===== src/rtl/ext_trig_pkg.sv =====
// Shared definitions for the external trigger scheduler.
// State indices, default widths and the one-hot state encoding.
// Optional feature macro used by the scheduler: EXT_TRIG_DELTA_T_EN.
package ext_trig_pkg;

    localparam int unsigned IDLE       = 0;
    localparam int unsigned ISSUE      = 1;
    localparam int unsigned HOLDOFF    = 2;
    localparam int unsigned REARM      = 3;

    localparam int unsigned CNT_W_DEF  = 32;
    localparam int unsigned HOLD_W_DEF = 16;
    localparam int unsigned DELTA_T_W  = 32;

    // One-hot encoding built from the state indices so the bit positions
    // and the index constants can never drift apart.
    typedef enum logic [3:0] {
        ST_IDLE    = 4'b0001 << IDLE,
        ST_ISSUE   = 4'b0001 << ISSUE,
        ST_HOLDOFF = 4'b0001 << HOLDOFF,
        ST_REARM   = 4'b0001 << REARM
    } state_e;

endpackage


===== src/rtl/trig_holdoff_timer.sv =====
// Loadable down-counter used for the post-handshake deadtime.
// expire is high during the cycle in which the count equals one.
module trig_holdoff_timer
    import ext_trig_pkg::*;
#(
    parameter int HOLD_W = HOLD_W_DEF
) (
    input  logic              ttc_clk,
    input  logic              reset40,
    input  logic              load,
    input  logic [HOLD_W-1:0] value,
    output logic              expire
);

    localparam logic [HOLD_W-1:0] HOLD_ZERO = {HOLD_W{1'b0}};
    localparam logic [HOLD_W-1:0] HOLD_ONE  = {{(HOLD_W-1){1'b0}}, 1'b1};

    logic [HOLD_W-1:0] cnt_r;
    logic [HOLD_W-1:0] cnt_s;
    logic              expire_r;

    // Next count: load wins, otherwise count down and park at zero.
    always_comb begin
        cnt_s = cnt_r;
        if (load) begin
            cnt_s = value;
        end else if (cnt_r != HOLD_ZERO) begin
            cnt_s = cnt_r - HOLD_ONE;
        end else begin
            cnt_s = HOLD_ZERO;
        end
    end

    // Count register and registered expire flag (tracks count == 1).
    always_ff @(posedge ttc_clk) begin
        if (reset40) begin
            cnt_r    <= HOLD_ZERO;
            expire_r <= 1'b0;
        end else begin
            cnt_r    <= cnt_s;
            expire_r <= (cnt_s == HOLD_ONE);
        end
    end

    assign expire = expire_r;

endmodule


===== src/rtl/ext_trigger_sched.sv =====
// External trigger scheduler: throttle veto, holdoff deadtime, valid/ready
// handoff, trigger numbering and accepted/vetoed statistics (ttc_clk domain).
// Optional macro EXT_TRIG_DELTA_T_EN adds ext_trig_delta_t, the tick count
// between successive accepted triggers.
module ext_trigger_sched
    import ext_trig_pkg::*;
#(
    parameter int CNT_W  = CNT_W_DEF,
    parameter int HOLD_W = HOLD_W_DEF
) (
    input  logic              ttc_clk,
    input  logic              reset40,
    input  logic              rst_trigger_timestamp,
    input  logic              enable,
    input  logic [HOLD_W-1:0] holdoff_cycles,
    input  logic              ext_trigger,
    input  logic              throttle,
    output logic              trig_valid,
    input  logic              trig_ready,
    output logic [CNT_W-1:0]  trig_num,
    output logic [CNT_W-1:0]  accepted_count,
    output logic [CNT_W-1:0]  vetoed_count,
    output logic              busy
`ifdef EXT_TRIG_DELTA_T_EN
    ,
    output logic [DELTA_T_W-1:0] ext_trig_delta_t
`endif
);

    localparam logic [CNT_W-1:0]  CNT_ZERO  = {CNT_W{1'b0}};
    localparam logic [CNT_W-1:0]  CNT_ONE   = {{(CNT_W-1){1'b0}}, 1'b1};
    localparam logic [HOLD_W-1:0] HOLD_ZERO = {HOLD_W{1'b0}};

    state_e            state_r;
    state_e            state_s;
    logic              busy_r;
    logic              trig_valid_r;
    logic              trig_valid_s;
    logic [CNT_W-1:0]  trig_num_r;
    logic [CNT_W-1:0]  trig_num_s;
    logic [CNT_W-1:0]  accepted_count_r;
    logic [CNT_W-1:0]  accepted_count_s;
    logic [CNT_W-1:0]  vetoed_count_r;
    logic [CNT_W-1:0]  vetoed_count_s;
    logic              ext_trigger_d_r;
    logic              accept_s;
    logic              handshake_s;
    logic              hold_load_s;
    logic              hold_expire_s;
    logic              veto_s;

    trig_holdoff_timer #(
        .HOLD_W (HOLD_W)
    ) u_holdoff (
        .ttc_clk (ttc_clk),
        .reset40 (reset40),
        .load    (hold_load_s),
        .value   (holdoff_cycles),
        .expire  (hold_expire_s)
    );

    // Next-state logic and per-cycle accept/handshake/timer-load strobes.
    always_comb begin
        state_s     = state_r;
        accept_s    = 1'b0;
        handshake_s = 1'b0;
        hold_load_s = 1'b0;
        case (state_r)
            ST_IDLE: begin
                if (ext_trigger && enable) begin
                    if (throttle) begin
                        state_s = ST_REARM;
                    end else begin
                        state_s  = ST_ISSUE;
                        accept_s = 1'b1;
                    end
                end else begin
                    state_s = ST_IDLE;
                end
            end
            ST_ISSUE: begin
                if (trig_valid_r && trig_ready) begin
                    handshake_s = 1'b1;
                    if (holdoff_cycles == HOLD_ZERO) begin
                        state_s = ST_REARM;
                    end else begin
                        state_s     = ST_HOLDOFF;
                        hold_load_s = 1'b1;
                    end
                end else begin
                    state_s = ST_ISSUE;
                end
            end
            ST_HOLDOFF: begin
                if (hold_expire_s) begin
                    state_s = ST_REARM;
                end else begin
                    state_s = ST_HOLDOFF;
                end
            end
            ST_REARM: begin
                if (!ext_trigger) begin
                    state_s = ST_IDLE;
                end else begin
                    state_s = ST_REARM;
                end
            end
            default: begin
                state_s = ST_IDLE;
            end
        endcase
    end

    // A rising edge with enable set that does not start an issue is a veto.
    assign veto_s = ext_trigger && !ext_trigger_d_r && enable && !accept_s;

    // Valid flag and counter updates; the counter-reset pulse restarts the
    // counters while still counting an event on the same cycle.
    always_comb begin
        trig_valid_s     = trig_valid_r;
        trig_num_s       = trig_num_r;
        accepted_count_s = accepted_count_r;
        vetoed_count_s   = vetoed_count_r;
        if (accept_s) begin
            trig_valid_s = 1'b1;
        end else if (handshake_s) begin
            trig_valid_s = 1'b0;
        end else begin
            trig_valid_s = trig_valid_r;
        end
        if (rst_trigger_timestamp) begin
            accepted_count_s = accept_s ? CNT_ONE : CNT_ZERO;
            trig_num_s       = accept_s ? CNT_ONE : CNT_ZERO;
            vetoed_count_s   = veto_s   ? CNT_ONE : CNT_ZERO;
        end else begin
            if (accept_s) begin
                accepted_count_s = accepted_count_r + CNT_ONE;
                trig_num_s       = accepted_count_r + CNT_ONE;
            end else begin
                accepted_count_s = accepted_count_r;
                trig_num_s       = trig_num_r;
            end
            if (veto_s) begin
                vetoed_count_s = vetoed_count_r + CNT_ONE;
            end else begin
                vetoed_count_s = vetoed_count_r;
            end
        end
    end

    // State, outputs, counters and the trigger edge register.
    always_ff @(posedge ttc_clk) begin
        if (reset40) begin
            state_r          <= ST_IDLE;
            busy_r           <= 1'b0;
            trig_valid_r     <= 1'b0;
            trig_num_r       <= CNT_ZERO;
            accepted_count_r <= CNT_ZERO;
            vetoed_count_r   <= CNT_ZERO;
            ext_trigger_d_r  <= 1'b0;
        end else begin
            state_r          <= state_s;
            busy_r           <= ~state_s[IDLE];
            trig_valid_r     <= trig_valid_s;
            trig_num_r       <= trig_num_s;
            accepted_count_r <= accepted_count_s;
            vetoed_count_r   <= vetoed_count_s;
            ext_trigger_d_r  <= ext_trigger;
        end
    end

    assign trig_valid     = trig_valid_r;
    assign trig_num       = trig_num_r;
    assign accepted_count = accepted_count_r;
    assign vetoed_count   = vetoed_count_r;
    assign busy           = busy_r;

`ifdef EXT_TRIG_DELTA_T_EN
    localparam logic [DELTA_T_W-1:0] TICK_ZERO = {DELTA_T_W{1'b0}};
    localparam logic [DELTA_T_W-1:0] TICK_ONE  = {{(DELTA_T_W-1){1'b0}}, 1'b1};
    localparam logic [DELTA_T_W-1:0] TICK_MAX  = {DELTA_T_W{1'b1}};

    logic [DELTA_T_W-1:0] tick_r;
    logic [DELTA_T_W-1:0] delta_t_r;

    // Saturating tick counter, captured and restarted on every acceptance.
    always_ff @(posedge ttc_clk) begin
        if (reset40 || rst_trigger_timestamp) begin
            tick_r    <= TICK_ZERO;
            delta_t_r <= TICK_ZERO;
        end else if (accept_s) begin
            tick_r    <= TICK_ZERO;
            delta_t_r <= tick_r;
        end else if (tick_r != TICK_MAX) begin
            tick_r    <= tick_r + TICK_ONE;
        end
    end

    assign ext_trig_delta_t = delta_t_r;
`endif

endmodule


===== config.mk =====
export PLATFORM = asap7
export DESIGN_NAME = ext_trigger_sched
export DESIGN_NICKNAME = d
export VERILOG_FILES = /design/src/rtl/ext_trig_pkg.sv /design/src/rtl/trig_holdoff_timer.sv /design/src/rtl/ext_trigger_sched.sv
export SDC_FILE = /design/constraint.sdc
export NUM_CORES = 1
export LEC_CHECK = 0
export ABC_AREA = 0
export BUFFER_PORTS_ARGS = -buffer_cell BUFx3_ASAP7_75t_R
export CORE_MARGIN = 2
export CORE_UTILIZATION = 40
export CORNER = TC
export CTS_BUF_LIST = BUFx16f_ASAP7_75t_R
export DETAILED_ROUTE_END_ITERATION = 10
export PLACE_DENSITY = 0.6
export SYNTH_ARGS = -nofsm -noshare
export SYNTH_HDL_FRONTEND = slang
export SYNTH_SLANG_ARGS = --single-unit

===== constraint.sdc =====
# times in ps, capacitances in fF
create_clock -name ttc_clk -period 486 [get_ports ttc_clk]
set_clock_uncertainty 15 [all_clocks]
set_input_delay 0 -clock ttc_clk [delete_from_list [all_inputs] [get_ports ttc_clk]]
set_output_delay 0 -clock ttc_clk [all_outputs]
set_load 3 [all_outputs]

===== asap7_excerpts/config.mk =====
# From asap7/config.mk (excerpt)
# A value set with ?= is a default, which the design's own settings replace.
export DONT_USE_CELLS          = *x1p*_ASAP7* *xp*_ASAP7*
export DONT_USE_CELLS          += SDF* ICG*
export IO_PLACER_H             ?= M4
export IO_PLACER_V             ?= M5
export PLACE_DENSITY ?= 0.60
export MIN_ROUTING_LAYER       ?= M2
export MIN_CLK_ROUTING_LAYER   ?= M4
export MAX_ROUTING_LAYER       ?= M7

===== asap7_excerpts/tech.lef =====
# From asap7/lef/asap7_tech_1x_201209.lef (excerpt)
LAYER M2
  TYPE ROUTING ;
  DIRECTION HORIZONTAL ;
  WIDTH 0.018 ;
  PITCH 0.045 0.036 ;
END M2
LAYER M3
  TYPE ROUTING ;
  DIRECTION VERTICAL ;
  PITCH 0.036 ;
  WIDTH 0.018 ;
END M3
LAYER M4
  TYPE ROUTING ;
  DIRECTION HORIZONTAL ;
  PITCH 0.048 ;
  WIDTH 0.024 ;
END M4
LAYER M5
  TYPE ROUTING ;
  DIRECTION VERTICAL ;
  PITCH 0.048 ;
  WIDTH 0.024 ;
END M5
LAYER M6
  TYPE ROUTING ;
  DIRECTION HORIZONTAL ;
  PITCH 0.064 ;
  WIDTH 0.032 ;
END M6
LAYER M7
  TYPE ROUTING ;
  DIRECTION VERTICAL ;
  PITCH 0.064 ;
  WIDTH 0.032 ;
  TYPE ROUTING ;
  DIRECTION VERTICAL ;
END M7
# From asap7/lef/asap7sc7p5t_28_R_1x_220121a.lef (excerpt)
SITE asap7sc7p5t
  CLASS CORE ;
  SIZE 0.054 BY 0.270 ;
END asap7sc7p5t

===== asap7_excerpts/setRC.tcl =====
# From asap7/setRC.tcl (excerpt)
# kohm/um and fF/um, for estimates until the routed wires are extracted.
set_layer_rc -layer M2 -resistance 4.62311E-02 -capacitance 1.84542E-01
set_layer_rc -layer M3 -resistance 3.63251E-02 -capacitance 1.53955E-01
set_layer_rc -layer M4 -resistance 2.03083E-02 -capacitance 1.89434E-01
set_layer_rc -layer M5 -resistance 1.93005E-02 -capacitance 1.71593E-01
set_layer_rc -layer M6 -resistance 1.18619E-02 -capacitance 1.76146E-01
set_layer_rc -layer M7 -resistance 1.25311E-02 -capacitance 1.47030E-01
set_wire_rc -signal -resistance 3.23151E-02 -capacitance 1.73323E-01
set_wire_rc -clock -resistance 5.13971E-02 -capacitance 1.44549E-01

===== asap7_excerpts/cells.lib =====
/* Excerpt of the cell library that the flow read, with its values unchanged. Cells: for some kinds
   of gate, the type with the most total area after synthesis of the first run. Some cells of the
   worst setup path after layout of the first run are included. Some of that path's arcs have their
   delay table, in full. Further tables are examples, with their first few index points only. Units
   and nominal conditions, the same in each file, are given once. Everything else is left out. */
/* asap7/lib/NLDM/asap7sc7p5t_INVBUF_RVT_TT_nldm_220122.lib.gz */
library (asap7sc7p5t_INVBUF_RVT_TT_nldm_211120) {
  delay_model : table_lookup;
  capacitive_load_unit (1,ff);
  leakage_power_unit : "1pW";
  time_unit : "1ps";
  voltage_unit : "1V";
  nom_temperature : 25;
  nom_voltage : 0.7;
  operating_conditions (PVT_0P7V_25C) {
    process : 1;
    temperature : 25;
    voltage : 0.7;
  }
  cell (INVx1_ASAP7_75t_R) {
    area : 0.04374;
    leakage_power () {
      value : 51.1588;
    }
    pin (Y) {
      direction : output;
      function : "!A";
    }
    pin (A) {
      direction : input;
      capacitance : 0.619928;
      rise_capacitance : 0.619928;
      fall_capacitance : 0.619647;
    }
  }
}
/* asap7/lib/NLDM/asap7sc7p5t_OA_RVT_TT_nldm_211120.lib.gz */
library (asap7sc7p5t_OA_RVT_TT_nldm_211120) {
  lu_table_template (delay_template_7x7_x1) {
    variable_1 : input_net_transition;
    variable_2 : total_output_net_capacitance;
  }
  cell (OAI21x1_ASAP7_75t_R) {
    area : 0.11664;
    pin (Y) {
      direction : output;
      function : "(!A1 * !A2) + (!B)";
      timing () {
        related_pin : "A2";
        timing_sense : negative_unate;
        timing_type : combinational;
        cell_rise (delay_template_7x7_x1) {
          index_1 ("5, 10, 20, 40, 80, 160, 320");
          index_2 ("0.72, 1.44, 2.88, 5.76, 11.52, 23.04, 46.08");
          values ( \
            "10.3322, 13.1683, 18.7966, 29.9517, 52.2451, 96.7766, 185.788", \
            "11.6909, 14.5349, 20.1832, 31.3675, 53.6559, 98.1501, 187.188", \
            "14.1583, 17.2087, 22.8561, 34.0502, 56.3046, 100.952, 189.98", \
            "17.7709, 21.4119, 27.9083, 39.3948, 61.8334, 106.403, 195.057", \
            "22.9054, 27.3503, 35.5232, 49.1045, 72.5953, 117.166, 206.036", \
            "29.9966, 36.0839, 46.4939, 63.1631, 91.4179, 138.746, 228.205", \
            "40.5997, 48.6266, 61.9226, 83.4973, 119.041, 175.968, 270.975" \
          );
        }
      }
    }
    pin (A1) {
      direction : input;
      capacitance : 1.1124;
      rise_capacitance : 1.1124;
      fall_capacitance : 1.09705;
    }
    pin (A2) {
      direction : input;
      capacitance : 0.952497;
      rise_capacitance : 0.952497;
      fall_capacitance : 0.952422;
    }
    pin (B) {
      direction : input;
      capacitance : 1.25069;
      rise_capacitance : 1.24855;
      fall_capacitance : 1.25069;
    }
  }
}
/* asap7/lib/NLDM/asap7sc7p5t_SEQ_RVT_TT_nldm_220123.lib */
library (asap7sc7p5t_SEQ_RVT_TT_nldm_220123) {
  lu_table_template (delay_template_7x7) {
    variable_1 : input_net_transition;
    variable_2 : total_output_net_capacitance;
  }
  power_lut_template (passive_power_template_7x1) {
    variable_1 : input_transition_time;
  }
  cell (DFFHQNx1_ASAP7_75t_R) {
    area : 0.2916;
    leakage_power () {
      value : 229.737;
    }
    pin (QN) {
      direction : output;
      function : "IQN";
      timing () {
        related_pin : "CLK";
        timing_sense : non_unate;
        timing_type : rising_edge;
        cell_rise (delay_template_7x7) {
          index_1 ("5, 10, 20, 40, 80, 160, 320");
          index_2 ("0.72, 1.44, 2.88, 5.76, 11.52, 23.04, 46.08");
          values ( \
            "46.8856, 51.7585, 59.6949, 73.0025, 96.6372, 142.289, 233.065", \
            "48.6113, 53.4897, 61.4278, 74.7336, 98.3684, 144.016, 234.801", \
            "51.8696, 56.7494, 64.6866, 77.9935, 101.628, 147.28, 238.056", \
            "57.2704, 62.1524, 70.0953, 83.3979, 107.046, 152.682, 243.462", \
            "64.7174, 69.5804, 77.5282, 90.8352, 114.478, 160.117, 250.894", \
            "74.8327, 79.7006, 87.6505, 100.964, 124.6, 170.263, 261.046", \
            "88.0252, 92.9301, 100.866, 114.184, 137.832, 183.475, 274.383" \
          );
        }
      }
    }
    pin (CLK) {
      direction : input;
      capacitance : 0.474736;
      rise_capacitance : 0.474467;
      fall_capacitance : 0.474736;
      internal_power () {
        when : "(!D * !QN)";
        fall_power (passive_power_template_7x1) {
          index_1 ("5, 10, 20");
          values ( \
            "0.573837, 0.570405, 0.564506" \
          );
        }
      }
    }
    pin (D) {
      direction : input;
      capacitance : 0.558822;
      rise_capacitance : 0.558822;
      fall_capacitance : 0.555706;
    }
    ff (IQN,IQNN) {
      clocked_on : "CLK";
      next_state : "!D";
    }
  }
}
/* asap7/lib/NLDM/asap7sc7p5t_SIMPLE_RVT_TT_nldm_211120.lib.gz */
library (asap7sc7p5t_SIMPLE_RVT_TT_nldm_211120) {
  lu_table_template (delay_template_7x7_x1) {
    variable_1 : input_net_transition;
    variable_2 : total_output_net_capacitance;
  }
  power_lut_template (power_template_7x7_x1) {
    variable_1 : input_transition_time;
    variable_2 : total_output_net_capacitance;
  }
  cell (AND2x2_ASAP7_75t_R) {
    area : 0.08748;
    leakage_power () {
      value : 149.786;
    }
    pin (Y) {
      direction : output;
      function : "(A * B)";
    }
    pin (A) {
      direction : input;
      capacitance : 0.483326;
      rise_capacitance : 0.483326;
      fall_capacitance : 0.470103;
    }
    pin (B) {
      direction : input;
      capacitance : 0.526322;
      rise_capacitance : 0.526025;
      fall_capacitance : 0.526322;
    }
  }
  cell (OR3x1_ASAP7_75t_R) {
    area : 0.08748;
    leakage_power () {
      value : 98.7865;
    }
    pin (Y) {
      direction : output;
      function : "(A) + (B) + (C)";
    }
    pin (A) {
      direction : input;
      capacitance : 0.591509;
      rise_capacitance : 0.591509;
      fall_capacitance : 0.589412;
    }
    pin (B) {
      direction : input;
      capacitance : 0.553062;
      rise_capacitance : 0.541743;
      fall_capacitance : 0.553062;
    }
    pin (C) {
      direction : input;
      capacitance : 0.553348;
      rise_capacitance : 0.540973;
      fall_capacitance : 0.553348;
    }
  }
  cell (OR5x1_ASAP7_75t_R) {
    area : 0.11664;
    pin (Y) {
      direction : output;
      function : "(A) + (B) + (C) + (D) + (E)";
      timing () {
        related_pin : "E";
        timing_sense : positive_unate;
        timing_type : combinational;
        cell_fall (delay_template_7x7_x1) {
          index_1 ("5, 10, 20, 40, 80, 160, 320");
          index_2 ("0.72, 1.44, 2.88, 5.76, 11.52, 23.04, 46.08");
          values ( \
            "45.4282, 49.9858, 57.2298, 69.0952, 89.6148, 127.793, 202.651", \
            "46.5301, 51.051, 58.3369, 70.1981, 90.7104, 128.885, 203.747", \
            "48.4148, 52.9409, 60.2208, 72.0801, 92.6114, 130.787, 205.631", \
            "51.6454, 56.1852, 63.4548, 75.3126, 95.836, 134.026, 208.878", \
            "56.4926, 61.1164, 68.4875, 80.4544, 101.062, 139.182, 214.048", \
            "62.7173, 67.5539, 75.1443, 87.3886, 108.389, 146.953, 221.826", \
            "71.0968, 76.2651, 84.3625, 97.1768, 118.579, 157.382, 232.573" \
          );
        }
      }
    }
    pin (A) {
      direction : input;
      capacitance : 0.516661;
      rise_capacitance : 0.516661;
      fall_capacitance : 0.515297;
    }
    pin (B) {
      direction : input;
      capacitance : 0.469667;
      rise_capacitance : 0.458156;
      fall_capacitance : 0.469667;
    }
    pin (C) {
      direction : input;
      capacitance : 0.468006;
      rise_capacitance : 0.456165;
      fall_capacitance : 0.468006;
    }
    pin (D) {
      direction : input;
      capacitance : 0.468636;
      rise_capacitance : 0.457041;
      fall_capacitance : 0.468636;
    }
    pin (E) {
      direction : input;
      capacitance : 0.505944;
      rise_capacitance : 0.493509;
      fall_capacitance : 0.505944;
    }
  }
  cell (XNOR2x2_ASAP7_75t_R) {
    area : 0.16038;
    leakage_power () {
      value : 236.537;
    }
    pin (Y) {
      direction : output;
      function : "(A * B) + (!A * !B)";
      internal_power () {
        related_pin : "B";
        when : "!A";
        rise_power (power_template_7x7_x1) {
          index_1 ("5, 10");
          index_2 ("1.44, 2.88");
          values ( \
            "0.489691, 0.497529", \
            "0.485732, 0.493245" \
          );
        }
      }
    }
    pin (A) {
      direction : input;
      capacitance : 0.972655;
      rise_capacitance : 0.968393;
      fall_capacitance : 0.972655;
    }
    pin (B) {
      direction : input;
      capacitance : 0.940348;
      rise_capacitance : 0.940348;
      fall_capacitance : 0.83577;
    }
  }
}

After elaboration in Yosys (flattened, before gate mapping)
Index checks and enable logic that the tools add are counted.

storage, ports and cells
  flip-flop bits (word level) = 88
  bits in latches = 0
  RAM bits = 0
  ROM bits = 0
  bits of input ports = 23
  output and inout bits = 98
  word-level logic and storage cells = 54
  memories = 0

cells by class
  add/subtract/negate cells = 3
  $mul = 0
  div/mod/pow operators = 0
  magnitude comparators = 0
  equal/unequal tests = 5
  shifts and indexed selects = 0
  mux-type cells = 25
  bitwise logic cells = 1
  reduce and logical (&&, ||, !) cells = 12

operators with widths
  kind                                                                     count
  32-bit 2-to-1 mux                                                        4
  32-bit by 1-bit adder with 32-bit output (second input constant)         2
  16-bit 2-to-1 mux                                                        2
  4-bit 2-to-1 mux                                                         6
  16-bit by 1-bit equality test with 1-bit output (second input constant)  1
  16-bit zero test                                                         1
  4-bit case mux with 4 select lines                                       1
  16-bit nonzero test                                                      1
  16-bit by 1-bit subtractor with 16-bit output (second input constant)    1
  1-bit 2-to-1 mux                                                         12
  2-bit nonzero test                                                       3
  1-bit logical AND                                                        5
  4-bit by 1-bit equality test with 1-bit output (second input constant)   1
  4-bit by 2-bit equality test with 1-bit output (second input constant)   1
  4-bit by 3-bit equality test with 1-bit output (second input constant)   1
  4-bit equality test (second input constant)                              1
  1-bit zero test                                                          2
  1-bit NOT                                                                1

Longest topological paths before layout
Gate-level depths: netlist of the first run.

  word-level depth = 7
  gate-level depth with buffers = 10
  depth with buffers taken out = 6

By module
A second synthesis of the first run with hierarchy kept.

unflattened totals
  cells, all modules = 636
  area total of the unflattened synthesis = 77.172 um^2

by module, submodules not included
  module              instances  cells each  area an instance (um^2)
  ext_trigger_sched   1          518         61.513
  trig_holdoff_timer  1          118         15.659

Worst setup path before layout of the first run
Ideal clock, no wire load.

  path type = reg2reg
  start point = reg state_r[0]
  end point = reg vetoed_count_r[20], in the netlist vetoed_count[20]
  arrival = 320.6 ps
  setup slack = 130.3 ps
  stages on the path, launching flop included = 10
  path buffers = 3
  period minus slack after synthesis = 355.7 ps
  cells stage by stage = DFFHQNx1 INVx1 AND4x1 BUFx6f OR5x1 BUFx3 OR5x1 BUFx3 OAI21x1 AND3x2

on the way
  longest elaborated chain between the ends = 5

ends and longest elaborated chain
  what                                            RTL line                  text
  start, declared                                 ext_trigger_sched.sv:34   state_e state_r;
  start signal, assigned                          ext_trigger_sched.sv:162  state_r <= state_s;
  4-bit by 1-bit equality test with 1-bit output  ext_trigger_sched.sv:68   case (state_r)
  1-bit 2-to-1 mux                                ext_trigger_sched.sv:68
  1-bit zero test                                 ext_trigger_sched.sv:115  assign veto_s = ext_trigger && !ext_trigger_d_r && enable && !accept_s;
  1-bit logical AND                               ext_trigger_sched.sv:115
  2-bit nonzero test (no source line)             -
  end signal, assigned                            ext_trigger_sched.sv:167  vetoed_count_r <= vetoed_count_s;
  end, declared                                   ext_trigger_sched.sv:43   logic [CNT_W-1:0] vetoed_count_r;

No other way between the ends.
A chain may end at the register's enable or synchronous reset.

Worst setup path after layout of the first run
  start point = reg state_r[2]
  end point = reg accepted_count_r[26], in the netlist accepted_count[26]

on the way
  longest elaborated chain between the ends = 3

ends and longest elaborated chain
  what                                            RTL line                  text
  4-bit by 1-bit equality test with 1-bit output  ext_trigger_sched.sv:68
  1-bit 2-to-1 mux                                ext_trigger_sched.sv:68
  2-bit nonzero test (no source line)             -
  end signal, assigned                            ext_trigger_sched.sv:166  accepted_count_r <= accepted_count_s;
  end, declared                                   ext_trigger_sched.sv:41   logic [CNT_W-1:0] accepted_count_r;

No other way between the ends.

The excerpt's cells in the synthesized netlist of the first run
cells by type
  library cell      count  area (um^2)
  DFFHQNx1          88     25.661
  XNOR2x2           33     5.293
  AND2x2            48     4.199
  INVx1             79     3.455
  OR3x1             39     3.412
  OAI21x1           17     1.983
  OR5x1             15     1.750
  other types (29)  250    25.296
  all cells         569    71.048

Slew, load and delay along the final worst setup path of the first run
With extracted wires. A load is pins plus wire; the timer also models wire resistance, so a delay can differ from the table's value at that load.

start of the path
  path type = reg2reg
  clock arrival at the launching flip-flop = 47.4 ps

arcs
  library cell  arc        edges         input wire delay (ps)  input transition (ps)  fanout  output load (fF)  cell delay (ps)
  DFFHQNx1      CLK -> QN  rise -> rise  0.0                    11.4                   10      7.68              82.6
  NAND2x1       B -> Y     rise -> fall  0.8                    79.8                   2       1.40              21.0
  OR5x1         E -> Y     fall -> fall  0.2                    26.0                   9       7.06              76.6
  OR5x1         B -> Y     fall -> fall  2.3                    63.2                   5       3.53              66.9
  OR4x2         D -> Y     fall -> fall  0.2                    37.6                   6       5.55              62.6
  OAI21x1       A2 -> Y    fall -> rise  0.4                    32.9                   1       0.58              15.8
  AND3x2        B -> Y     rise -> rise  0.0                    20.0                   1       0.80              29.5

end of the path
  arrival = 406.4 ps
  data required time = 504.3 ps
  setup slack = 97.8 ps

==> results of run 1 <==
## synth_stat cells, types with 15 or more instances
cell type / number / share of area
DFFHQNx1_ASAP7_75t_R: 88 / 0.36
INVx1_ASAP7_75t_R: 79 / 0.049
AND2x2_ASAP7_75t_R: 48 / 0.059
BUFx2_ASAP7_75t_R: 45 / 0.046
AND3x1_ASAP7_75t_R: 41 / 0.050
OR3x1_ASAP7_75t_R: 39 / 0.048
XNOR2x2_ASAP7_75t_R: 33 / 0.074
NAND2x1_ASAP7_75t_R: 26 / 0.032
OR4x1_ASAP7_75t_R: 22 / 0.032
OR2x2_ASAP7_75t_R: 19 / 0.023
OAI21x1_ASAP7_75t_R: 17 / 0.028
OR5x1_ASAP7_75t_R: 15 / 0.025
## path summary, 6_finish.rpt
path,from,to,slack [ps]
worst max-delay path,state_r[2]$_SDFF_PP0_,accepted_count[26]$_SDFFE_PP0P_,98
worst min-delay path,holdoff_cycles[11],u_holdoff.cnt_r[11]$_SDFF_PP0_,6
worst max register to register,state_r[2]$_SDFF_PP0_,accepted_count[26]$_SDFFE_PP0P_,98
worst min register to register,vetoed_count[14]$_SDFFE_PP0P_,vetoed_count[14]$_SDFFE_PP0P_,55
## per-stage QoR
stage	setup WS [ps]	std cells	power [mW]
global placement	103	735	0.516
floorplan	130	569	0.491
CTS	102	791	0.737
finish	97.8	791	0.735
detailed placement	98.1	735	0.517
global route	87.2	791	0.755
## worst register-to-register path, delay by kind of cell, from the launching register on
kind	cells	stage delay, ps
AND/OR/NAND/NOR	5	260
flip-flops	1	83
AO/OA/AOI/OAI	1	16
## cells by family (layout without fill, tap and decap cells)
| group | after synthesis | after routing | share of synthesized area |
|---|---|---|---|
| AND/OR/NAND/NOR | 241 | 241 | 0.319 |
| buffers and inverters | 132 | 258 | 0.108 |
| flip-flops | 88 | 88 | 0.361 |
| AO/OA/AOI/OAI | 71 | 71 | 0.128 |
| XOR/XNOR | 37 | 37 | 0.0839 |
## metal layers
layer / track usage / routed length [microns] / part of all wire / vias to the layer above
M7: 0 / 0 / 0 / -
M6: 0 / 0 / 0 / 0
M5: 0.0228 / 62 / 0.040 / 0
M4: 0.0252 / 153 / 0.098 / 61
M3: 0.114 / 684 / 0.44 / 283
M2: 0.142 / 656 / 0.42 / 2813
M1: - / - / - / 2136
## flip-flops by register name (all words and copies together), names as in the netlist
signal / cells
state_r: 4
u_holdoff.cnt_r: 16
ext_trigger_d_r: 1
busy: 1
vetoed_count: 32
accepted_count: 32
u_holdoff.expire: 1
trig_valid: 1
## report_power, final
group	total, mW	switching (mW)	internal [mW]
Clock	0.217	0.0867	0.130
Sequential	0.272	0.0221	0.250
Combinational	0.246	0.101	0.146
Total	0.735	0.209	0.526
## area by class of cell
cell class / count / area share
sequential: 88 / 0.296
multi-input combinational: 349 / 0.436
clock inverter: 7 / 0.00454
tap: 96 / 0.0323
inverter: 79 / 0.0399
clock buffer: 9 / 0.0333
timing repair buffer: 163 / 0.158
==> implementation parameters, run 1 <==
Parameter                              Value

STA
  Period Utilization, post-route    0.799
  Final setup viols    0
  Final total negative setup slack    0 ps
  Timing-limited maximum frequency    2580 MHz
  Transition time at the pin with the least slew margin    149 ps
  Pins Over Slew Limit    0
  Worst slew slack as a fraction of its limit    0.535
  Post-layout min period    388 ps
  Number of endpoints with negative hold slack in the final report    0
  Setup repair after global routing missed its margin    false
  Final worst hold slack    about 6.5 ps

Routing
  Wire per inst    1.97 microns
  Number of search-and-repair iterations in the first detailed-routing pass    4
  Antenna-violating nets left    0
  Total wire length after detailed routing    1560 microns
  Iteration-0 DRC Markers    between 100 and 150
  Total vias in the final route    5293
  Via-to-Cell Ratio    about 6.7
  Detailed-route DRC error count    0

Pwr
  Leak Pwr    between 90 and 100 nW
  P per Cell Area    8490 nW/um^2
  VDD IR max    2.48 mV

Critical path
  Stage delay of the slowest cell on the critical path    83 ps
  Number of cell instances on the worst register-to-register path    6
  Crit end category    flop
  Required time of the critical path    504 ps
  Critical path's most frequent cell    OR5x1_ASAP7_75t_R
  Kind of cell with the highest combined delay on the critical path    simple AND/OR/NAND/NOR gates
  Critical path, cell by cell    NAND2x1, OR5x1, OR5x1, OR4x2, OAI21x1, AND3x2
  Critical path depth in cells    6
  Crit path arrival time    around 410 ps
  Slowest stage cell, crit path    DFFHQNx1_ASAP7_75t_R
  WS Path Type    flop to flop
  Crit path launch type    flop
  Highest net fanout along the worst path    10
  Crit path buffers/inverters    0

Finish
  Antenna cells    0
  Total area of multi-input combinational cells    37.7 sq um
  Area occupied by registers    25.7 sq um
  Filler cell count in the final layout    883
  Fraction of the core area covered by cells at the end of the flow    0.505
  Area grow syn2layout    21.9%
  Final #Nets    between 700 and 800
  Most frequent standard cell in the layout excluding fill and tap cells    BUFx3_ASAP7_75t_R
  Top library cells by usage in the layout, fill and taps aside    123 x BUFx3_ASAP7_75t_R, 88 x DFFHQNx1_ASAP7_75t_R, 80 x INVx1_ASAP7_75t_R
  Share of layout cells above drive strength 1    0.449
  Final Cell Area    86.6 sq um

CTS
  CTS Sinks    88
  Buffers from clock root to sink, at most    2
  Resized Gates After CTS    0
  Clock-pin slew on the worst setup and hold paths    11 ps
  Number of buffers inserted during clock tree synthesis    9
  Clock root cell    BUFx16f_ASAP7_75t_R
  Count of hold-fix buffers inserted at cts    40
  Number of H-tree levels    3
  Clock network latency to the later pin of the worst-skew pair    around 48 ps
  Post CTS Setup Buffer Count    0
  CTS tree    built

Place
  Port Buf Inserts    120
  Placer Congestion    ~0.53
  Sum of net half-perimeters after detailed placement    1210 microns
  Placed cell areas    80.4 sq um

Yosys
  Sequential cell area fraction in the yosys report    0.361
  Number of synthesized register bits    between 80 and 90
  FFs w/ async S/R, synth    0
  Post-synthesis cell count    569
  Library cells used by synthesis    36
  Syn nets    592
  Summed instance area of the synthesized netlist    71.0 sq um
  Yosys warning count    1
  Main synth FF type    DFFHQNx1_ASAP7_75t_R
  Mean Syn Cell Area    0.125 sq um

Floorplanning
  Starting density of the core    0.414
  Number of top-level design ports    121
  Count of standard-cell rows    48
  Die ar.    ~300 sq um
  Std-Cell Core Area    171 sq um
  Vertical die dimension    17.3 microns
  Overall die width    roughly 17 microns

Global routing
  Largest net degree at the start of global routing    between 60 and 70
  Global Route Usage Sum    0.0621
  Vias in the first global route    4888
  Global-route wire length before repair    2460 microns
  Overflow left after global routing    0

Outcome
  Outcome    finished, final reports clean

Worst hold path
  Hold depth    4
  Type of the worst min-delay path    primary input to flop

Run
  Max-cap viol count    0
(Power assumes the default switching activity.)
==> run 2: changes to the inputs <==
Clock period 486 ps to 410 ps, I/O delays scaled along.
==> implementation parameters, run 2 (synthesis gave the netlist of run 1 again) <==
Parameter                              Value

Routing
  Iteration-0 DRC Markers    178 (was 120)
  Number of search-and-repair iterations in the first detailed-routing pass    4 (unchanged)
  Post-route M2 wirelength    667 microns (was 656 microns)
  Antenna-violating nets left    0 (unchanged)
  Wire per inst    1.99 microns (was 1.97 microns)
  Total wire length after detailed routing    1580 microns (was 1560 microns)
  Total vias in the final route    5238 (was 5293)
  Detailed-route DRC error count    0 (unchanged)
  M4 wire length    163 microns (was 153 microns)
  Via-to-Cell Ratio    6.60 (was 6.69)
  M3 routed wirelength    695 microns (was 684 microns)

Critical path
  WS Path Type    flop to flop (unchanged)
  Crit path arrival time    400 ps (was 406 ps)
  Highest net fanout along the worst path    9 (was 10)
  Crit path launch type    flop (unchanged)
  Required time of the critical path    429 ps (was 504 ps)
  Crit end category    flop (unchanged)

Floorplanning
  Count of standard-cell rows    48 (unchanged)
  Vertical die dimension    17.3 microns (unchanged)
  Overall die width    17.3 microns (unchanged)
  Die ar.    300 sq um (unchanged)
  Number of top-level design ports    121 (unchanged)
  Starting density of the core    0.414 (unchanged)
  Std-Cell Core Area    171 sq um (unchanged)

Global routing
  M4 capacity usage during global routing    0.0273 (was 0.0252)
  M2 GRT Util    0.149 (was 0.142)
  Vias in the first global route    4886 (was 4888)
  M3 track utilization from global routing    0.114 (about the same)
  Most used routing layer in global routing    M2 (unchanged)
  Global-route wire length before repair    2510 microns (was 2460 microns)
  Overflow left after global routing    0 (unchanged)
  Largest net degree at the start of global routing    31 (was 61)
  Global Route Usage Sum    0.0632 (was 0.0621)

Worst hold path
  Type of the worst min-delay path    primary input to flop (unchanged)

Run
  Max-cap viol count    0 (unchanged)

Finish
  Area grow syn2layout    22.3% (was 21.9%)
  Total area of multi-input combinational cells    37.7 sq um (unchanged)
  Top library cells by usage in the layout, fill and taps aside    128 x BUFx3_ASAP7_75t_R, 88 x DFFHQNx1_ASAP7_75t_R, 83 x INVx1_ASAP7_75t_R (was 123 x BUFx3_ASAP7_75t_R, 88 x DFFHQNx1_ASAP7_75t_R, 80 x INVx1_ASAP7_75t_R)
  Filler cell count in the final layout    877 (was 883)
  Share of layout cells above drive strength 1    0.447 (was 0.449)
  Fraction of the core area covered by cells at the end of the flow    0.507 (was 0.505)
  Most frequent standard cell in the layout excluding fill and tap cells    BUFx3_ASAP7_75t_R (unchanged)
  Final #Nets    717 (was 713)
  Area occupied by registers    25.7 sq um (unchanged)
  Antenna cells    0 (unchanged)

CTS
  Clock network latency to the later pin of the worst-skew pair    49 ps (was 48 ps)
  Number of buffers inserted during clock tree synthesis    9 (unchanged)
  CTS Sinks    88 (unchanged)
  CTS tree    built (unchanged)
  Count of hold-fix buffers inserted at cts    39 (was 40)
  Clock-pin slew on the worst setup and hold paths    11 ps (about the same)
  Post CTS Setup Buffer Count    0 (unchanged)
  Number of H-tree levels    3 (unchanged)
  Clock root cell    BUFx16f_ASAP7_75t_R (unchanged)
  Resized Gates After CTS    0 (unchanged)
  Buffers from clock root to sink, at most    2 (unchanged)

STA
  Number of endpoints with negative hold slack in the final report    0 (unchanged)
  Period Utilization, post-route    0.931 (was 0.799)
  Final total negative setup slack    0 ps (unchanged)
  Post-layout min period    382 ps (was 388 ps)
  Worst-case setup margin in the final layout    28.5 ps (was 97.8 ps)
  Timing-limited maximum frequency    2620 MHz (was 2580 MHz)
  Final worst hold slack    5.42 ps (was 6.47 ps)
  Setup repair after global routing missed its margin    false (unchanged)
  Final setup viols    0 (unchanged)
  Worst slew slack as a fraction of its limit    0.591 (was 0.535)
  Transition time at the pin with the least slew margin    131 ps (was 149 ps)
  Pins Over Slew Limit    0 (unchanged)

Place
  Pre-CTS setup slack    29.2 ps (was 98.1 ps)
  Sum of net half-perimeters after detailed placement    1240 microns (was 1210 microns)
  Placer Congestion    0.539 (was 0.535)
  Port Buf Inserts    120 (unchanged)

Pwr
  Total power    0.870 mW (was 0.735 mW)
  P per Cell Area    10000 nW/um^2 (was 8490 nW/um^2)
  VDD IR max    3.04 mV (was 2.48 mV)
  Leak Pwr    92.0 nW (was 91.5 nW)

Outcome
  Outcome    finished, final reports clean (unchanged)
[run 2: area by class of cell]
type                       instances  area share
inverter                          79      0.0398
timing repair buffer             167       0.162
clock buffer                       9      0.0332
sequential                        88       0.295
multi-input combinational        349       0.434
tap                               96      0.0322
clock inverter                     6     0.00336
[run 2: routing by layer]
metal,vias up,part of all wire
M1,2143,-
M2,2763,0.42
M3,272,0.44
M4,60,0.10
M5,0,0.033
M6,0,0
M7,-,0
[run 2: report_power, final]
group	leakage (nW)	internal (mW)	total, mW	switching, mW
combinational	67.9	0.174	0.297	0.123
sequential	19.3	0.297	0.321	0.0243
clock	4.81	0.153	0.252	0.0990
[run 2: through the flow]
step,area [sq um],std cells
2_1_floorplan,71.0,569
3_3_place_gp,80.9,740
3_5_place_dp,80.9,740
4_1_cts,86.9,794
5_1_grt,86.9,794
6_report,86.9,794
[run 2: final timing paths]
| path | cells after the start | start | to | slack (ps) |
|---|---|---|---|---|
| max | 6 | state_r[1]$_SDFF_PP0_ | accepted_count[26]$_SDFFE_PP0P_ | 28 |
| min | 4 | holdoff_cycles[11] | u_holdoff.cnt_r[11]$_SDFF_PP0_ | 5 |
| max reg2reg | 6 | state_r[1]$_SDFF_PP0_ | accepted_count[26]$_SDFFE_PP0P_ | 28 |
| min reg2reg | 2 | vetoed_count[9]$_SDFFE_PP0P_ | vetoed_count[9]$_SDFFE_PP0P_ | 54 |
[run 2: worst max-delay path, cell delays in order, from the launching register on]
cell	delay, ps
DFFHQNx1_ASAP7_75t_R	78
NAND2x1_ASAP7_75t_R	18
OR5x1_ASAP7_75t_R	75
OR5x1_ASAP7_75t_R	67
OR4x2_ASAP7_75t_R	63
OAI21x1_ASAP7_75t_R	17
AND3x2_ASAP7_75t_R	29
==> run 3: changes to the inputs <==
Settings changed: SKIP_LAST_GASP set to 1, SYNTH_HIERARCHICAL set to 1, SYNTH_MINIMUM_KEEP_SIZE set to 0.
==> implementation parameters, run 3 <==
Parameter                              Value

Place
  Placed insts    805 (was 740)
  Sum of net half-perimeters after detailed placement    1440 microns (was 1240 microns)
  Port Buf Inserts    120 (unchanged)
  Pre-CTS setup slack    26.1 ps (was 29.2 ps)
  Placed cell areas    86.7 sq um (was 80.9 sq um)
  Placer Congestion    0.581 (was 0.539)

Routing
  Wire per inst    2.14 microns (was 1.99 microns)
  Total wire length after detailed routing    1890 microns (was 1580 microns)
  Antenna-violating nets left    0 (unchanged)
  Total vias in the final route    6255 (was 5238)
  Number of search-and-repair iterations in the first detailed-routing pass    4 (unchanged)
  Via-to-Cell Ratio    7.07 (was 6.60)
  Detailed-route DRC error count    0 (unchanged)
  Iteration-0 DRC Markers    187 (was 178)

CTS
  Clock-pin slew on the worst setup and hold paths    13 ps (was 11 ps)
  CTS tree    built (unchanged)
  CTS Sinks    88 (unchanged)
  Number of buffers inserted during clock tree synthesis    9 (unchanged)
  Clock network latency to the later pin of the worst-skew pair    50 ps (was 49 ps)
  Resized Gates After CTS    0 (unchanged)
  Number of H-tree levels    3 (unchanged)
  Post CTS Setup Buffer Count    0 (unchanged)
  Clock root cell    BUFx16f_ASAP7_75t_R (unchanged)
  Buffers from clock root to sink, at most    2 (unchanged)

Yosys
  Post-synthesis cell count    636 (was 569)
  Most repeated cell in the gate-level netlist after synthesis    DFFHQNx1_ASAP7_75t_R (unchanged)
  Cell type contributing the most total cell area after synthesis    DFFHQNx1_ASAP7_75t_R (unchanged)
  Leading cell types by count after synthesis    88 x DFFHQNx1_ASAP7_75t_R, 86 x INVx1_ASAP7_75t_R, 54 x BUFx2_ASAP7_75t_R (was 88 x DFFHQNx1_ASAP7_75t_R, 79 x INVx1_ASAP7_75t_R, 48 x AND2x2_ASAP7_75t_R)
  Fraction of synthesized cell area taken by the top area cell type    0.333 (was 0.361)
  Top cells by area, synth    DFFHQNx1_ASAP7_75t_R 33%, XNOR2x2_ASAP7_75t_R 6.0%, OR4x1_ASAP7_75t_R 5.6% (was DFFHQNx1_ASAP7_75t_R 36%, XNOR2x2_ASAP7_75t_R 7.4%, AND2x2_ASAP7_75t_R 5.9%)
  Number of synthesized register bits    88 (unchanged)
  FFs w/ async S/R, synth    0 (unchanged)
  Summed instance area of the synthesized netlist    77.2 sq um (was 71.0 sq um)
  Sequential cell area fraction in the yosys report    0.333 (was 0.361)
  Mean Syn Cell Area    0.121 sq um (was 0.125 sq um)
  Library cells used by synthesis    37 (was 36)
  Yosys warning count    33 (was 1)
  Syn nets    659 (was 592)
  Main synth FF type    DFFHQNx1_ASAP7_75t_R (unchanged)

STA
  Post-layout min period    383 ps (was 382 ps)
  Worst slew slack as a fraction of its limit    0.651 (was 0.591)
  Number of endpoints with negative hold slack in the final report    0 (unchanged)
  Period Utilization, post-route    0.935 (was 0.931)
  Pins Over Slew Limit    0 (unchanged)
  Setup repair after global routing missed its margin    false (unchanged)
  Final total negative setup slack    0 ps (unchanged)
  Timing-limited maximum frequency    2610 MHz (was 2620 MHz)
  Final worst hold slack    2.73 ps (was 5.42 ps)
  Final setup viols    0 (unchanged)
  Transition time at the pin with the least slew margin    112 ps (was 131 ps)
  Worst-case setup margin in the final layout    26.6 ps (was 28.5 ps)

Floorplanning
  Die ar.    320 sq um (was 300 sq um)
  Count of standard-cell rows    50 (was 48)
  Vertical die dimension    17.9 microns (was 17.3 microns)
  Overall die width    17.9 microns (was 17.3 microns)
  Starting density of the core    0.414 (about the same)
  Std-Cell Core Area    187 sq um (was 171 sq um)
  Number of top-level design ports    121 (unchanged)

Outcome
  Outcome    finished, final reports clean (unchanged)

Finish
  Area occupied by registers    25.7 sq um (unchanged)
  Top library cells by usage in the layout, fill and taps aside    131 x BUFx3_ASAP7_75t_R, 88 x DFFHQNx1_ASAP7_75t_R, 86 x INVx1_ASAP7_75t_R (was 128 x BUFx3_ASAP7_75t_R, 88 x DFFHQNx1_ASAP7_75t_R, 83 x INVx1_ASAP7_75t_R)
  Area grow syn2layout    24.1% (was 22.3%)
  Most frequent standard cell in the layout excluding fill and tap cells    BUFx3_ASAP7_75t_R (unchanged)
  Final Cell Area    95.7 sq um (was 86.9 sq um)
  Fraction of the core area covered by cells at the end of the flow    0.513 (was 0.507)
  Share of layout cells above drive strength 1    0.418 (was 0.447)
  Final #Nets    803 (was 717)
  Total area of multi-input combinational cells    42.9 sq um (was 37.7 sq um)
  Filler cell count in the final layout    935 (was 877)
  Final standard cell count with taps included and fillers excluded    885 (was 794)
  Antenna cells    0 (unchanged)

Global routing
  Overflow left after global routing    0 (unchanged)
  Global Route Usage Sum    0.0701 (was 0.0632)
  Global-route wire length before repair    2990 microns (was 2510 microns)
  Largest net degree at the start of global routing    38 (was 31)
  Vias in the first global route    5788 (was 4886)

Pwr
  Reg power frac    0.339 (was 0.369)
  VDD IR max    3.48 mV (was 3.04 mV)
  Total power    0.868 mW (was 0.870 mW)
  Share of power burned in the clock network    0.382 (was 0.290)
  P per Cell Area    9070 nW/um^2 (was 10000 nW/um^2)
  Logic pwr share    0.279 (was 0.342)
  Sw frac    0.267 (was 0.283)
  Total net switching power    0.232 mW (was 0.246 mW)
  Leak Pwr    101 nW (was 92.0 nW)
  Internal cell power    0.636 mW (was 0.624 mW)

Critical path
  Crit path launch type    flop (unchanged)
  Required time of the critical path    430 ps (was 429 ps)
  Crit path arrival time    403 ps (was 400 ps)
  Highest net fanout along the worst path    26 (was 9)
  Crit end category    flop (unchanged)
  WS Path Type    flop to flop (unchanged)

Run
  Max-cap viol count    0 (unchanged)

Worst hold path
  Type of the worst min-delay path    primary input to flop (unchanged)
==> run 3: layout make-up <==
class	count	share of cell area
multi-input combinational	400	0.448
sequential	88	0.268
timing repair buffer	195	0.168
clock buffer	13	0.0436
inverter	86	0.0393
tap	100	0.0305
clock inverter	3	0.00244
==> run 3: path summary, 6_finish.rpt <==
kind	endpoint	startpoint	cells past startpoint	slack, ps
worst min register to register	vetoed_count[4]$_SDFFE_PP0P_	vetoed_count[4]$_SDFFE_PP0P_	2	58
worst max register to register	u_holdoff/expire$_SDFF_PP0_	state_r[1]$_SDFF_PP0_	9	27
worst min-delay path	u_holdoff/cnt_r[2]$_SDFF_PP0_	reset40	4	3
worst max-delay path	u_holdoff/expire$_SDFF_PP0_	state_r[1]$_SDFF_PP0_	9	27
==> run 3: timing repair <==
item                                   4_1_cts  5_1_grt
hold buffers                                64        0
endpoints found under the hold margin       29        0
setup endpoints to repair                    0        0
==> run 3: cell families (layout without fill, tap and decap cells) <==
group | Yosys count | after routing | synth area share
AND/OR/NAND/NOR | 285 | 285 | 0.358
buffers and inverters | 148 | 297 | 0.112
flip-flops | 88 | 88 | 0.333
AO/OA/AOI/OAI | 74 | 74 | 0.111
XOR/XNOR | 41 | 41 | 0.0865
==> run 3: power by group through the flow <==
stage / Clock [mW] / Sequential [mW] / Combinational (mW)
3_3_place_gp: 0 / 0.300 / 0.204
2_1_floorplan: 0 / 0.299 / 0.186
5_1_grt: 0.344 / 0.295 / 0.250
6_report: 0.332 / 0.294 / 0.242
3_5_place_dp: 0 / 0.301 / 0.206
4_1_cts: 0.335 / 0.294 / 0.239
==> run 3: critical path, stage by stage (launching register included) <==
cell and delay [ps]:
DFFHQNx1_ASAP7_75t_R 53, INVx1_ASAP7_75t_R 12, AND4x1_ASAP7_75t_R 34, AND3x1_ASAP7_75t_R 32
OA21x2_ASAP7_75t_R 26, BUFx3_ASAP7_75t_R 50, NOR2x2_ASAP7_75t_R 38, AOI22x1_ASAP7_75t_R 23
AND5x1_ASAP7_75t_R 45, AND4x2_ASAP7_75t_R 35
==> run 3: per-layer routing <==
metal / wire length [microns] / GRT usage / vias up
M6: 0 / 0 / 0
M2: 769 / 0.157 / 3360
M7: 0 / 0 / -
M1: - / - / 2461
M5: 83 / 0.0241 / 0
M3: 890 / 0.138 / 352
M4: 150 / 0.0215 / 82
